**src/rtl/instr_issuer.sv**
```systemverilog
`default_nettype none
// ============================================================================
// Module      : instr_issuer
// Description : Program image store that streams {opcode, op1, op2} words to
//               the CPU fetch stage over a valid/ready handshake.
// Revision    : 1.0 - initial release
// ============================================================================
module instr_issuer #(
    parameter int DEPTH = 16,
    parameter int AW    = 4
) (
    input  logic          clk,
    input  logic          reset,
    input  logic          load_en,
    input  logic [AW-1:0] load_addr,
    input  logic [17:0]   load_data,
    input  logic          start,
    input  logic          abort,
    input  logic [AW:0]   prog_len,
    output logic          issue_valid,
    output logic [1:0]    issue_opcode,
    output logic [7:0]    issue_op1,
    output logic [7:0]    issue_op2,
    input  logic          issue_ready,
    output logic          busy,
    output logic          done,
    output logic          err,
    output logic [AW:0]   issued_count
);

    localparam logic [AW:0] C_DEPTH = (AW+1)'(DEPTH);

    typedef enum logic [1:0] {
        S_IDLE  = 2'd0,
        S_ISSUE = 2'd1,
        S_DONE  = 2'd2
    } state_t;

    state_t        r_state;
    state_t        w_state_nxt;
    logic [17:0]   r_mem [DEPTH];
    logic [AW-1:0] r_pc;
    logic [AW:0]   r_len;
    logic [AW:0]   r_cnt;
    logic          r_valid;
    logic [17:0]   r_word;
    logic          r_err;

    logic          w_start_ok;
    logic          w_hs;
    logic          w_last;
    logic [AW-1:0] w_rd_addr;
    logic [17:0]   w_rd_data;

    assign w_start_ok = (prog_len != '0) && (prog_len <= C_DEPTH);
    // abort wins over a coincident handshake, so that word is not accepted
    assign w_hs       = (r_state == S_ISSUE) && r_valid && issue_ready && !abort;
    assign w_last     = ({1'b0, r_pc} == (r_len - 1'b1));
    assign w_rd_addr  = (r_state == S_IDLE) ? '0 : (r_pc + 1'b1);
    assign w_rd_data  = r_mem[w_rd_addr];

    always_comb begin
        w_state_nxt = r_state;
        case (r_state)
            S_IDLE: begin
                if (start && w_start_ok) begin
                    w_state_nxt = S_ISSUE;
                end
            end
            S_ISSUE: begin
                if (abort) begin
                    w_state_nxt = S_IDLE;
                end else if (w_hs && w_last) begin
                    w_state_nxt = S_DONE;
                end
            end
            S_DONE: begin
                w_state_nxt = S_IDLE;
            end
            default: begin
                w_state_nxt = S_IDLE;
            end
        endcase
    end

    always_ff @(posedge clk or negedge reset) begin
        if (!reset) begin
            r_state <= S_IDLE;
        end else begin
            r_state <= w_state_nxt;
        end
    end

    // Image is not reset; writes only land while idle
    always_ff @(posedge clk) begin
        if (load_en && (r_state == S_IDLE)) begin
            r_mem[load_addr] <= load_data;
        end
    end

    always_ff @(posedge clk or negedge reset) begin
        if (!reset) begin
            r_pc    <= '0;
            r_len   <= '0;
            r_cnt   <= '0;
            r_valid <= 1'b0;
            r_word  <= '0;
            r_err   <= 1'b0;
        end else begin
            r_err <= 1'b0;
            case (r_state)
                S_IDLE: begin
                    if (start) begin
                        if (w_start_ok) begin
                            r_len   <= prog_len;
                            r_pc    <= '0;
                            r_cnt   <= '0;
                            r_word  <= w_rd_data;
                            r_valid <= 1'b1;
                        end else begin
                            r_err <= 1'b1;
                        end
                    end
                end
                S_ISSUE: begin
                    if (abort) begin
                        r_valid <= 1'b0;
                    end else if (w_hs) begin
                        if (r_cnt != C_DEPTH) begin
                            r_cnt <= r_cnt + 1'b1;
                        end
                        if (w_last) begin
                            r_valid <= 1'b0;
                        end else begin
                            r_pc   <= r_pc + 1'b1;
                            r_word <= w_rd_data;
                        end
                    end
                end
                default: begin
                end
            endcase
        end
    end

    assign issue_valid  = r_valid;
    assign issue_opcode = r_word[17:16];
    assign issue_op1    = r_word[15:8];
    assign issue_op2    = r_word[7:0];
    assign busy         = (r_state == S_ISSUE);
    assign done         = (r_state == S_DONE);
    assign err          = r_err;
    assign issued_count = r_cnt;

endmodule
`default_nettype wire

```
**config.mk**
```make
export PLATFORM = asap7
export DESIGN_NAME = instr_issuer
export DESIGN_NICKNAME = d
export VERILOG_FILES = /design/src/rtl/instr_issuer.sv
export SDC_FILE = /design/constraint.sdc
export NUM_CORES = 1
export LEC_CHECK = 0
export BUFFER_PORTS_ARGS = -buffer_cell BUFx3_ASAP7_75t_R
export CAP_MARGIN = 40
export CORE_UTILIZATION = 35
export CORNER = TC
export CTS_BUF_LIST = BUFx2_ASAP7_75t_R BUFx4_ASAP7_75t_R BUFx8_ASAP7_75t_R
export DETAILED_ROUTE_END_ITERATION = 8
export SETUP_SLACK_MARGIN = 5.0
export SYNTH_ARGS = -nofsm -noshare
export SYNTH_HDL_FRONTEND = slang
export SYNTH_SLANG_ARGS = --single-unit
```
**constraint.sdc**
```tcl
# times in ps, capacitances in fF
create_clock -name clk -period 340 [get_ports clk]
set_clock_uncertainty 20 [all_clocks]
set_input_delay 34 -clock clk [delete_from_list [all_inputs] [get_ports clk]]
set_output_delay 34 -clock clk [all_outputs]
set_load 5 [all_outputs]
```
[Word-level counts from Yosys, hierarchy flattened]
Memories as Yosys holds them, arrays and structs flattened.
Index checks and enable logic that the tools add are counted.
Operators by class
  divide/modulo/power cells: 0
  multiply operators: 0
  add/subtract/negate cells: 3
  magnitude comparators: 1
  eq/ne operators: 14
  muxes and demuxes: 34
  bitwise operators: 0
  reduce and logical (&&, ||, !) cells: 16
  shift-type cells: 0
Operators by type and width (number)
  18-bit two-way mux: 5
  18-bit case mux with 2 select lines: 1
  5-bit two-way mux: 5
  4-bit two-way mux: 6
  6-bit AND reduction: 2
  1-bit two-way mux: 10
  5-bit case mux with 2 select lines: 1
  3-bit by 2-bit inequality test with 1-bit output, second input constant: 3
  2-bit inequality test, second input constant: 4
  4-bit case mux with 2 select lines: 1
  1-bit logical AND: 7
  2-bit two-way mux: 3
  2-bit by 1-bit inequality test with 1-bit output, second input constant: 3
  5-bit by 1-bit adder with 5-bit output, second input constant: 1
  4-bit by 5-bit equality test with 1-bit output: 1
  5-bit <= comparator, second input constant: 1
  5-bit inequality test, second input constant: 1
  5-bit AND reduction: 1
  5-bit nonzero test: 1
  5-bit by 1-bit subtractor with 5-bit output, second input constant: 1
  4-bit by 1-bit adder with 4-bit output, second input constant: 1
  2-bit case mux with 2 select lines: 1
  3-bit AND reduction: 1
  2-bit by 1-bit equality test with 1-bit output, second input constant: 1
  other kinds (6): 6
Word-level totals
  output and inout port bits: 27
  word-level logic and storage cells: 76
  memories: 1
  latch bits: 0
  bits of input ports: 33
  bits in read-only memories: 0
  RAM bits: 288
  flip-flop bits (word level): 36
Memories
  r_mem: words 16, width 18, rd ports 1, clocked after memory_dff 0, wr ports 1, RTL line 41  | logic [17:0] r_mem [DEPTH];

[Depth between registers and ports, before layout]
Gate-level depths: netlist of the first run.
  depth in word-level cells: 8
  gate-level depth with buffers: 9
  mapped depth without buffers: 6

[Least setup slack after synthesis of the first run]
OpenSTA, ideal clock, no wires.
  kind: flip-flop to flip-flop
  start point: register r_pc[2]
  end point: register r_word[0]
  arrival: 300.5 ps
  clock period less this slack: 339.5 ps
  library setup time: 19.0 ps
  data required time: 301.0 ps
  buffers on the path: 1
  setup slack: 0.5 ps
  cell stages (with the launch flop): 8
  cell sequence: DFFASRHQNx1 -> XNOR2x1 -> OR5x1 -> OA21x2 -> AO211x2 -> NAND2x2 -> BUFx6f -> OA31x2
On the way
  word-level cells in the longest chain between the ends: 7
  elaborated cells between the ends (all ways): 12
  those cells by class: add/sub: 1; eq/ne: 2; mux: 7; reduce/logical: 1; memory: 1
Ends and longest elaborated chain
  start, declared: RTL line 42  | logic [AW-1:0] r_pc;
  start signal, assigned: RTL line 135  | r_pc <= r_pc + 1'b1;
  4-bit by 1-bit adder with 4-bit output: RTL line 59  | assign w_rd_addr = (r_state == S_IDLE) ? '0 : (r_pc + 1'b1);
  4-bit two-way mux: RTL line 59
  memory read 16 x 18 bit
  18-bit two-way mux: RTL line 132  | if (w_last) begin
  18-bit two-way mux: RTL line 128  | end else if (w_hs) begin
  18-bit two-way mux: RTL line 126  | if (abort) begin
  18-bit case mux with 2 select lines: RTL line 111  | case (r_state)
  end signal, assigned: RTL line 118  | r_word <= w_rd_data;
  end signal, assigned: RTL line 136  | r_word <= w_rd_data;
  end, declared: RTL line 46  | logic [17:0] r_word;
Several ways; a longest one is shown, not always the timed one. The select of a mux whose other input is x is not followed.
A chain may end at the register's enable or synchronous reset.

[Final worst setup path of the first run]
  start point: register r_state[1]
  end point: register r_word[12]
On the way
  word-level cells in the longest chain between the ends: 7
  elaborated cells between the ends (all ways): 20
  those cells by class: eq/ne: 6; mux: 7; reduce/logical: 6; memory: 1
Ends and longest elaborated chain
  start, declared: RTL line 39  | state_t r_state;
  start signal, assigned: RTL line 90  | r_state <= w_state_nxt;
  2-bit zero test: RTL line 59, 111
  4-bit two-way mux: RTL line 59
  memory read 16 x 18 bit
  18-bit two-way mux: RTL line 132
  18-bit two-way mux: RTL line 128
  18-bit two-way mux: RTL line 126
  18-bit case mux with 2 select lines: RTL line 111
Several ways; a longest one is shown, not always the timed one. The select of a mux whose other input is x is not followed.

==> flow_summary.toml, run 1 <==
[cts]
cts.clk_slew.worst_paths_ps = 15
cts.sinks = 324
cts_tree = "done"
cts_max_level = 2
root_buffer = "BUFx8"
clock_latency_ps = 84
cts-buffers-inserted = 40
clock_path_buffers = 3

[cells_and_area]
fin_nets = 1735
fillers = 2819
antenna_cells = 0
utilization = 0.4026
drive_above_1_share = 0.2867
area_growth_pct = 13.47

[timing]
final-hold-violation-count = 0
worst_slew_margin_rel = 0.4778
setup_ws_ps = -4.228
finalCritPeriodShare = 1.012
max_freq_mhz = 2905
slew_viol_final = 0
setup_viol = 11
worst_pin_slew_ps = 167.1
period_minus_slack_ps = 344.2
rsz0062_at_grt = "true"

[grt]
gr-total-overflow = 0
grt_usage = 0.07953
grt_start_max_net_pins = 37
first_global_vias = 13100
grt_pass1_wl_mm = 7.379

[placement]
io_buffers = 59
place_hpwl_mm = 3.258
dp_slack_ps = -10.29
place.gp.congestion = 0.5609

[critical_path]
worstSetupPathType = "flop to flop"
crit_fanout = 6
cp.required_ps = 385
r2r_start = "r_state[1]"
cp-start-kind = "flop"
end_kind = "flop"
arrival_ps = 390
critPathLaunch = "r_state[1]"

[synth]
async_flop_share = 0.1111
ys_top_cells_by_area = "DFFHQNx1 (39%), AO21x1 (13%), NOR2x1 (9.6%), DFFASRHQNx1 (6.3%), OAI22x1 (3.8%)"
syn_area_per_cell_sq_um = 0.1418
yosysUniqueCellTypes = 45
synth_ff_type = "DFFHQNx1"
yosysWarningCount = 1
ys_seq_elements = 324
synth_area_leader_cell = "DFFHQNx1"
synth.cell_area_sq_um = 216.6
synth_top_area_share = 0.3878
synthCells = 1527
synth_seq_area_share = 0.4508

[detailed_routing]
viasPerCell = 7.590
routed-via-count = 14510
dr.pass1.iters = 6
first_iter_violations = 378
post_drt_wl_per_cell_um = 2.546
drc = 0
wirelength_mm = 4.867
ant_nets = 0

[run_status]
status = "finished, violations left"
failed_checks = "setup timing"

[die]
rows = 91
dieWidth_um = 26.87
die_h_um = 26.87
initial_core_util = 0.3548
ioPinCount = 60
dieArea_sq_um = 722.2
core_sq_um = 610.3

[run]
maxCapViolations = 0

[pwr]
total_power_uw = 4540
powerDensity_nw_per_um2 = 18480
leakage_uw = 0.2042
ir_worst_vdd_mv = 4.931

[min_path]
hold_class = "input port to flop"
min_from = "load_data[0]"
-- report_power, final --
group / switching [uW] / internal, uW / total, uW
sequential: 259 / 1720 / 1980
clock: 403 / 549 / 953
combinational: 740 / 868 / 1610
total: 1400 / 3140 / 4540
-- per-stage QoR --
step / hold WS, ps / TNS (ps) / cell area (sq um) / cells
2_1_floorplan: -7.163 / 0 / 218.1 / 1562
3_3_place_gp: 34.15 / -50.60 / 226.9 / 1752
3_5_place_dp: 33.21 / -48.20 / 226.9 / 1752
4_1_cts: 1.152 / -6.465 / 244.5 / 1905
5_1_grt: 4.767 / -128.6 / 245.7 / 1912
6_report: 7.408 / -18.68 / 245.7 / 1912
-- cells in the final DEF, fill, tap and decap left out, types with 2 or more instances in the layout --
cell | netlist | routed
AND2x4 | 1 | 3
OR3x1 | 14 | 13
BUFx3 | 42 | 114
NOR3x1 | 15 | 15
OA22x2 | 12 | 12
AO211x2 | 16 | 16
AND3x1 | 16 | 16
OAI22x1 | 56 | 56
OA21x2 | 76 | 76
INVx4 | 0 | 2
AO221x1 | 28 | 28
AOI211x1 | 5 | 5
DFFASRHQNx1 | 36 | 36
TIEHIx1 | 1 | 36
XNOR2x1 | 2 | 2
BUFx2 | 80 | 87
OR4x1 | 22 | 22
AO32x1 | 16 | 16
INVx1 | 53 | 51
AND2x2 | 19 | 17
AND4x1 | 12 | 12
BUFx6f | 10 | 41
INVx3 | 0 | 2
BUFx12f | 1 | 8
NOR2x1 | 237 | 237
NAND2x1 | 81 | 81
OA211x2 | 5 | 5
OA222x2 | 12 | 12
AO21x1 | 313 | 313
OAI21x1 | 2 | 2
BUFx8 | 0 | 50
OA31x2 | 18 | 18
OR2x2 | 17 | 16
DFFHQNx1 | 288 | 288
NAND2x2 | 4 | 4
-- critical path, cell delays in order, from the launching register on --
cell         delay (ps)
DFFASRHQNx1          71
AND2x4               32
OR3x2                51
BUFx12f              29
BUFx12f              19
OAI22x1              14
OR4x1                19
AO32x1               33
OA31x2               30
-- state kept, by name, indices dropped and copies added, names as in the netlist --
signal / flops
r_mem: 288
r_word: 18
issued_count: 5
r_len: 5
r_pc: 4
r_state: 2
err: 1
issue_valid: 1
-- cell usage after synthesis (5+ instances only) --
library cell / instances
AO211x2: 16
OA31x2: 18
NOR2x1: 237
OR4x1: 22
AO32x1: 16
OR3x1: 14
BUFx2: 80
AND2x2: 19
OA222x2: 12
AOI211x1: 5
OAI22x1: 56
DFFASRHQNx1: 36
AND4x1: 12
INVx1: 53
BUFx6f: 10
AO221x1: 28
NAND2x1: 81
OA22x2: 12
OR2x2: 17
DFFHQNx1: 288
NOR3x1: 15
BUFx4f: 5
OA211x2: 5
AO21x1: 313
AND3x1: 16
BUFx3: 42
OA21x2: 76
-- repair_timing --
action / CTS / global route
hold buffers: 70 / 1
endpoints found under the hold margin: 340 / 5
setup buffers: 12 / 6
pin swaps: 20 / 18
gates cloned: 1 / 0
resized for setup: 26 / 10
setup endpoints to repair: 29 / 85
-- logic make-up after synthesis --
kind of cell / after synthesis / share of synthesized area
flip-flops: 324 / 0.4508
other: 1 / 0.0002020
buffers and inverters: 192 / 0.06551
XOR/XNOR: 4 / 0.003097
AND/OR/NAND/NOR: 443 / 0.1895
AO/OA/AOI/OAI: 563 / 0.2909
-- final cells by class --
cell class,instances,area (sq um),area share
timing repair buffer,236,23.55,0.09583
clock inverter,3,0.2187,0.0008900
multi-input combinational,1010,104.9,0.4270
inverter,54,2.508,0.01021
sequential,324,97.63,0.3973
tie,36,1.575,0.006408
tap,182,5.307,0.02160
clock buffer,67,10.02,0.04076
-- final timing paths --
check,end,slack [ps],cells past startpoint
worst max register to register,r_word[12],-4,8
max in group asynchronous,r_word[8],242,5
worst max-delay path,r_word[12],-4,8
worst min-delay path,r_mem[6][0],7,4
worst min register to register,r_mem[1][13],45,2
min in group asynchronous,r_len[4],17,5
-- metal layers --
metal | up-vias | wire [um] | global-route usage
M1 | 5647 | - | -
M2 | 8106 | 2186 | 0.2060
M3 | 661 | 2191 | 0.1504
M4 | 98 | 378 | 0.01541
M5 | 0 | 111 | 0.01677
M6 | 0 | 0 | 0
M7 | - | 0 | 0
No activity file was read; power rests on OpenSTA's default activity.
==> inputs of run 2 (changes only) <==
- ABC_AREA: default -> 1
- CTS_CLUSTER_DIAMETER: default -> 20
==> flow_summary.toml, run 2 <==
[synth]
synthCells = 1913
synth_ff_type = "DFFHQNx1"
ys_top_cells_by_area = "DFFHQNx1 (35%), AO21x1 (14%), NOR2x1 (13%), AOI21x1 (9.8%), OAI21x1 (6.1%)"
yosysWarningCount = 1
ys_seq_elements = 324
synth_top_cells_by_count = "AO21x1 (374), NOR2x1 (351), DFFHQNx1 (288)"
synth_seq_area_share = 0.4030
post-synth-top-count-cell = "AO21x1"
synth_top_area_share = 0.3466
synth.cell_area_sq_um = 242.3
async_flop_share = 0.1111
synth_area_leader_cell = "DFFHQNx1"
syn_area_per_cell_sq_um = 0.1266
yosysUniqueCellTypes = 30

[cts]
cts.clk_slew.worst_paths_ps = 16
clock_latency_ps = 87
cts.sinks = 324
cts_tree = "done"
cts-buffers-inserted = 41
root_buffer = "BUFx8"
clock_path_buffers = 3
cts_max_level = 2

[pwr]
leakage_uw = 0.2365
ir_worst_vdd_mv = 4.012
powerDensity_nw_per_um2 = 17420

[cells_and_area]
drive_above_1_share = 0.2006
top_register = "r_mem"
utilization = 0.4108
antenna_cells = 0
layout_commonest_cell = "AO21x1"
fin_nets = 2169
fin_area_sq_um = 282.4
area_growth_pct = 16.55
layout_common_cells = "AO21x1 (374), NOR2x1 (344), DFFHQNx1 (288)"
top_regs = "r_mem: 288 flops, r_word: 18 flops"
largest_reg_flops = 288

[detailed_routing]
ant_nets = 0
dr.pass1.iters = 4
drc = 0
viasPerCell = 6.968
post_drt_wl_per_cell_um = 2.300
first_iter_violations = 272
wl_m4_um = 452
wl_m3_mm = 2.618
routed-via-count = 16800
wirelength_mm = 5.546
wl_m2_mm = 2.367

[die]
dieArea_sq_um = 801.5
initial_core_util = 0.3525
ioPinCount = 60
die_h_um = 28.31
rows = 97
dieWidth_um = 28.31
core_sq_um = 687.3

[grt]
busiest_layer = "M2"
m2_usage = 0.2048
use_m3 = 0.1617
grt_start_max_net_pins = 67
grtUsagem4 = 0.01981
grt_pass1_wl_mm = 8.364
gr-total-overflow = 0
grt_usage = 0.08231
first_global_vias = 15030

[min_path]
hold_class = "input port to async pin"

[run_status]
failed_checks = "setup timing"
status = "finished, violations left"

[placement]
io_buffers = 59
place.gp.congestion = 0.5656
place_hpwl_mm = 3.660
placed_area_sq_um = 258.5

[timing]
setup_ws_ps = -0.2263
finalCritPeriodShare = 1.001
finalSetupTns_ps = -0.3231
final-hold-violation-count = 0
rsz0062_at_grt = "true"
slew_viol_final = 0
worst_slew_margin_rel = 0.3898
max_freq_mhz = 2939
worst_pin_slew_ps = 195.3
period_minus_slack_ps = 340.2
setup_viol = 2

[critical_path]
end_kind = "flop"
arrival_ps = 385
crit_fanout = 5
cp-start-kind = "flop"
cp.required_ps = 385
worstSetupPathType = "flop to flop"

[run]
maxCapViolations = 0
==> run 2: cell types whose count changed after synthesis, moves of 20 or more <==
cell	delta
AO21x1	+61
AO221x1	-28
AOI21x1	+203
BUFx2	+39
BUFx3	-20
INVx1	+121
NAND3x1	+46
NOR2x1	+114
OA21x2	-73
OAI21x1	+124
OAI22x1	-56
OR4x1	-21
==> run 2: stage by stage <==
step                hold WS [ps]  total power [uW]  setup slack, ps  std cells
floorplan                 -7.163              3541            5.144       1948
global placement           36.46              3837           -4.061       2218
detailed placement         36.01              3848           -4.821       2218
CTS                       0.6529              4874            1.696       2380
global route               1.264              5093           -10.53       2411
finish                     5.327              4920          -0.2263       2411
==> run 2: per-layer routing <==
| layer | vias to the layer above | share of wire |
|---|---|---|
| M5 | 0 | 0.019 |
| M1 | 6637 | - |
| M3 | 692 | 0.47 |
| M4 | 89 | 0.082 |
| M7 | - | 0 |
| M6 | 0 | 0 |
| M2 | 9381 | 0.43 |
==> run 2: cell type report <==
| class | instances | area [sq um] |
|---|---|---|
| inverters | 178 | 7.932 |
| clock inverters | 7 | 0.4374 |
| fillers | 3284 | 405.0 |
| clock buffers | 68 | 9.987 |
| flip-flops and latches | 324 | 97.63 |
| multi-input cells | 1253 | 125.2 |
| repair buffers | 302 | 32.54 |
| well taps | 243 | 7.086 |
| tie cells | 36 | 1.575 |
==> run 2: power breakdown <==
group / switching (uW) / total (uW) / internal [uW]
Sequential: 267 / 2000 / 1740
Combinational: 1020 / 1950 / 931
Clock: 416 / 963 / 548
==> run 2: repair_timing <==
action,CTS,global route
hold buffers,71,0
hold endpoints to repair,334,0
endpoints found under the setup margin,196,177
cloned,5,5
setup buffers,12,28
resized for setup,45,33
pin swaps,15,23
==> run 2: cells by family (layout without fill, tap and decap cells) <==
kind of cell / after synthesis / in the layout / share of synthesized area
and+or+nand+nor: 536 / 537 / 0.2103
AOI/OAI and AO/OA: 707 / 707 / 0.2952
other: 1 / 36 / 0.0001805
buffers and inverters: 336 / 555 / 0.08545
xor gates and xnor gates: 9 / 9 / 0.005958
DFF: 324 / 324 / 0.4030
==> run 2: path summary, 6_finish.rpt <==
path / start / end / slack (ps) / cells after the start
setup / recovery: r_state[0] / r_word[3] / -0.2 / 12
hold / removal: reset / r_len[3] / 5 / 4
setup reg to reg: r_state[0] / r_word[3] / -0.2 / 12
hold reg to reg: issued_count[4] / issued_count[4] / 51 / 2
max in group asynchronous: reset / r_word[3] / 243 / 4
min in group clk: load_data[1] / r_mem[10][1] / 6 / 4
==> run 2: critical path: stages (launching register included) <==
cell         delay, ps
DFFASRHQNx1         70
BUFx3               29
NAND2x2             17
BUFx3               25
NOR2x2              11
INVx2               10
NOR2x2              13
NOR2x2              17
INVx2               10
OAI21x1             18
BUFx10              37
NOR2x2              17
AOI21x1             13
==> inputs of run 3 (changes only) <==
- MAX_ROUTING_LAYER: default -> M5
- REMOVE_ABC_BUFFERS: default -> 1
==> flow_summary.toml, run 3 (synthesis results as in run 2) <==
[run_status]
status = "complete, no violations"

[cts]
root_buffer = "BUFx8"
cts-buffers-inserted = 41
cts.clk_slew.worst_paths_ps = 16
clock_path_buffers = 3
clock_latency_ps = 86
cts.sinks = 324
cts_tree = "done"
cts_max_level = 2

[cells_and_area]
regArea_sq_um = 97.63
area_growth_pct = 13.37
antenna_cells = 0
layout_commonest_cell = "AO21x1"
top_regs = "r_mem: 288 flops, r_word: 18 flops"
largest_reg_flops = 288
fin_nets = 2109
drive_above_1_share = 0.1700
fin_area_sq_um = 274.7
top_register = "r_mem"
layout_common_cells = "AO21x1 (374), NOR2x1 (346), DFFHQNx1 (288)"
final_cell_count_no_fill = 2349
fillers = 3354
multi_input_area_sq_um = 124.4

[detailed_routing]
post_drt_wl_per_cell_um = 2.246
viasPerCell = 6.963
ant_nets = 0
routed-via-count = 16360
wirelength_mm = 5.276
dr.pass1.iters = 4
first_iter_violations = 337
drc = 0

[placement]
place.gp.congestion = 0.5916
placed_area_sq_um = 255.7
dp_cells = 2192
io_buffers = 59
dp_slack_ps = -1.721
place_hpwl_mm = 3.419

[die]
die_h_um = 28.31
dieWidth_um = 28.31
core_sq_um = 687.3
initial_core_util = 0.3525
ioPinCount = 60
dieArea_sq_um = 801.5
rows = 97

[timing]
rsz0062_at_grt = "true"
finalCritPeriodShare = 0.9932
worst_pin_slew_ps = 202.4
max_freq_mhz = 2961
fin_hold_ws_ps = 5.568
slew_viol_final = 0
setup_viol = 0
final-hold-violation-count = 0
setup_ws_ps = 2.296
worst_slew_margin_rel = 0.3674
period_minus_slack_ps = 337.7

[critical_path]
crit_slowest_cell = "DFFASRHQNx1"
crit_fanout = 6
arrival_ps = 381
cp.required_ps = 384
end_kind = "flop"
r2r_setup_slack_ps = 2
cp-endpoint = "r_word[5]"
worstSetupPathType = "flop to flop"
r2r_start = "r_pc[0]"
timing.rr.end = "r_word[5]"
slowest_delay_ps = 67
worstPathCellList = "BUFx3, INVx4, AND2x2, NAND2x1, NAND2x1, OAI21x1, NOR2x1, AOI21x1, BUFx6f, NOR2x2, AOI21x1"
cp-start-kind = "flop"
rr_worst_depth = 11
critPathLaunch = "r_pc[0]"

[grt]
grt_pass1_wl_mm = 8.135
gr-total-overflow = 0
grt_usage = 0.1033
first_global_vias = 15030
grt_start_max_net_pins = 44

[pwr]
powerDensity_nw_per_um2 = 17610
ir_worst_vdd_mv = 4.664
leakage_uw = 0.2218

[min_path]
whs_path_depth = 4
hold_class = "input port to flop"

[run]
maxCapViolations = 0
[run 3: changes by cell type in the layout (fill, tap and decap cells not counted), sizes merged]
cell	before	now
BUF	370	312
NOR2	356	355
INV	185	182
[run 3: area by class of cell]
class                   instances  share of cell area
well taps                     243             0.02580
multi-input cells            1252              0.4530
clock inverters                 4           0.0009555
flip-flops and latches        324              0.3554
repair buffers                243             0.09167
tie cells                      36            0.005733
clock buffers                  69             0.03848
inverters                     178             0.02888
[run 3: worst min path at each step]
stage                 start      endpoint  slack [ps]
2_1_floorplan         reset           err          -7
3_3_place_gp    issue_valid   issue_valid          37
3_5_place_dp    issue_valid   issue_valid          39
4_1_cts        load_data[8]  r_mem[12][8]           2
5_1_grt        load_data[8]  r_mem[10][8]           2
6_report       load_data[8]  r_mem[12][8]           6
[run 3: timing repair]
item                       in CTS  in global routing
resized for setup               5                 26
setup buffers                   5                 10
hold endpoints to repair      334                  0
gates cloned                    0                  2
hold buffers                   67                  0
pin swaps                       0                  8
setup endpoints to repair     184                 22
[run 3: worst max-delay path, delay by kind of cell (launching register included)]
| family | cells | cell delay [ps] |
|---|---|---|
| AOI/OAI and AO/OA | 3 | 59 |
| buffers and inverters | 3 | 71 |
| and+or+nand+nor | 5 | 82 |
| DFF | 1 | 67 |
[run 3: metal layers]
| metal | global-route usage | wire length [um] | part of all wire | vias to the layer above |
|---|---|---|---|---|
| M7 | - | 0 | 0 | - |
| M6 | - | 0 | 0 | 0 |
| M5 | 0.01222 | 89 | 0.017 | 0 |
| M4 | 0.02120 | 463 | 0.088 | 80 |
| M3 | 0.1574 | 2451 | 0.46 | 699 |
| M2 | 0.1959 | 2272 | 0.43 | 9063 |
| M1 | - | - | - | 6514 |
[run 3: report_power, final]
group / switching, uW / internal, uW
Clock: 412 / 583
Combinational: 984 / 857
Sequential: 264 / 1740
[run 3: metrics by stage]
stage,utilization,total power [uW],TNS (ps)
2_1_floorplan,-,3536,-30824
3_3_place_gp,0.3720,3794,0
3_5_place_dp,0.3720,3806,-4.596
4_1_cts,0.3961,4819,0
5_1_grt,0.3996,5011,-16.80
6_report,0.3996,4838,0
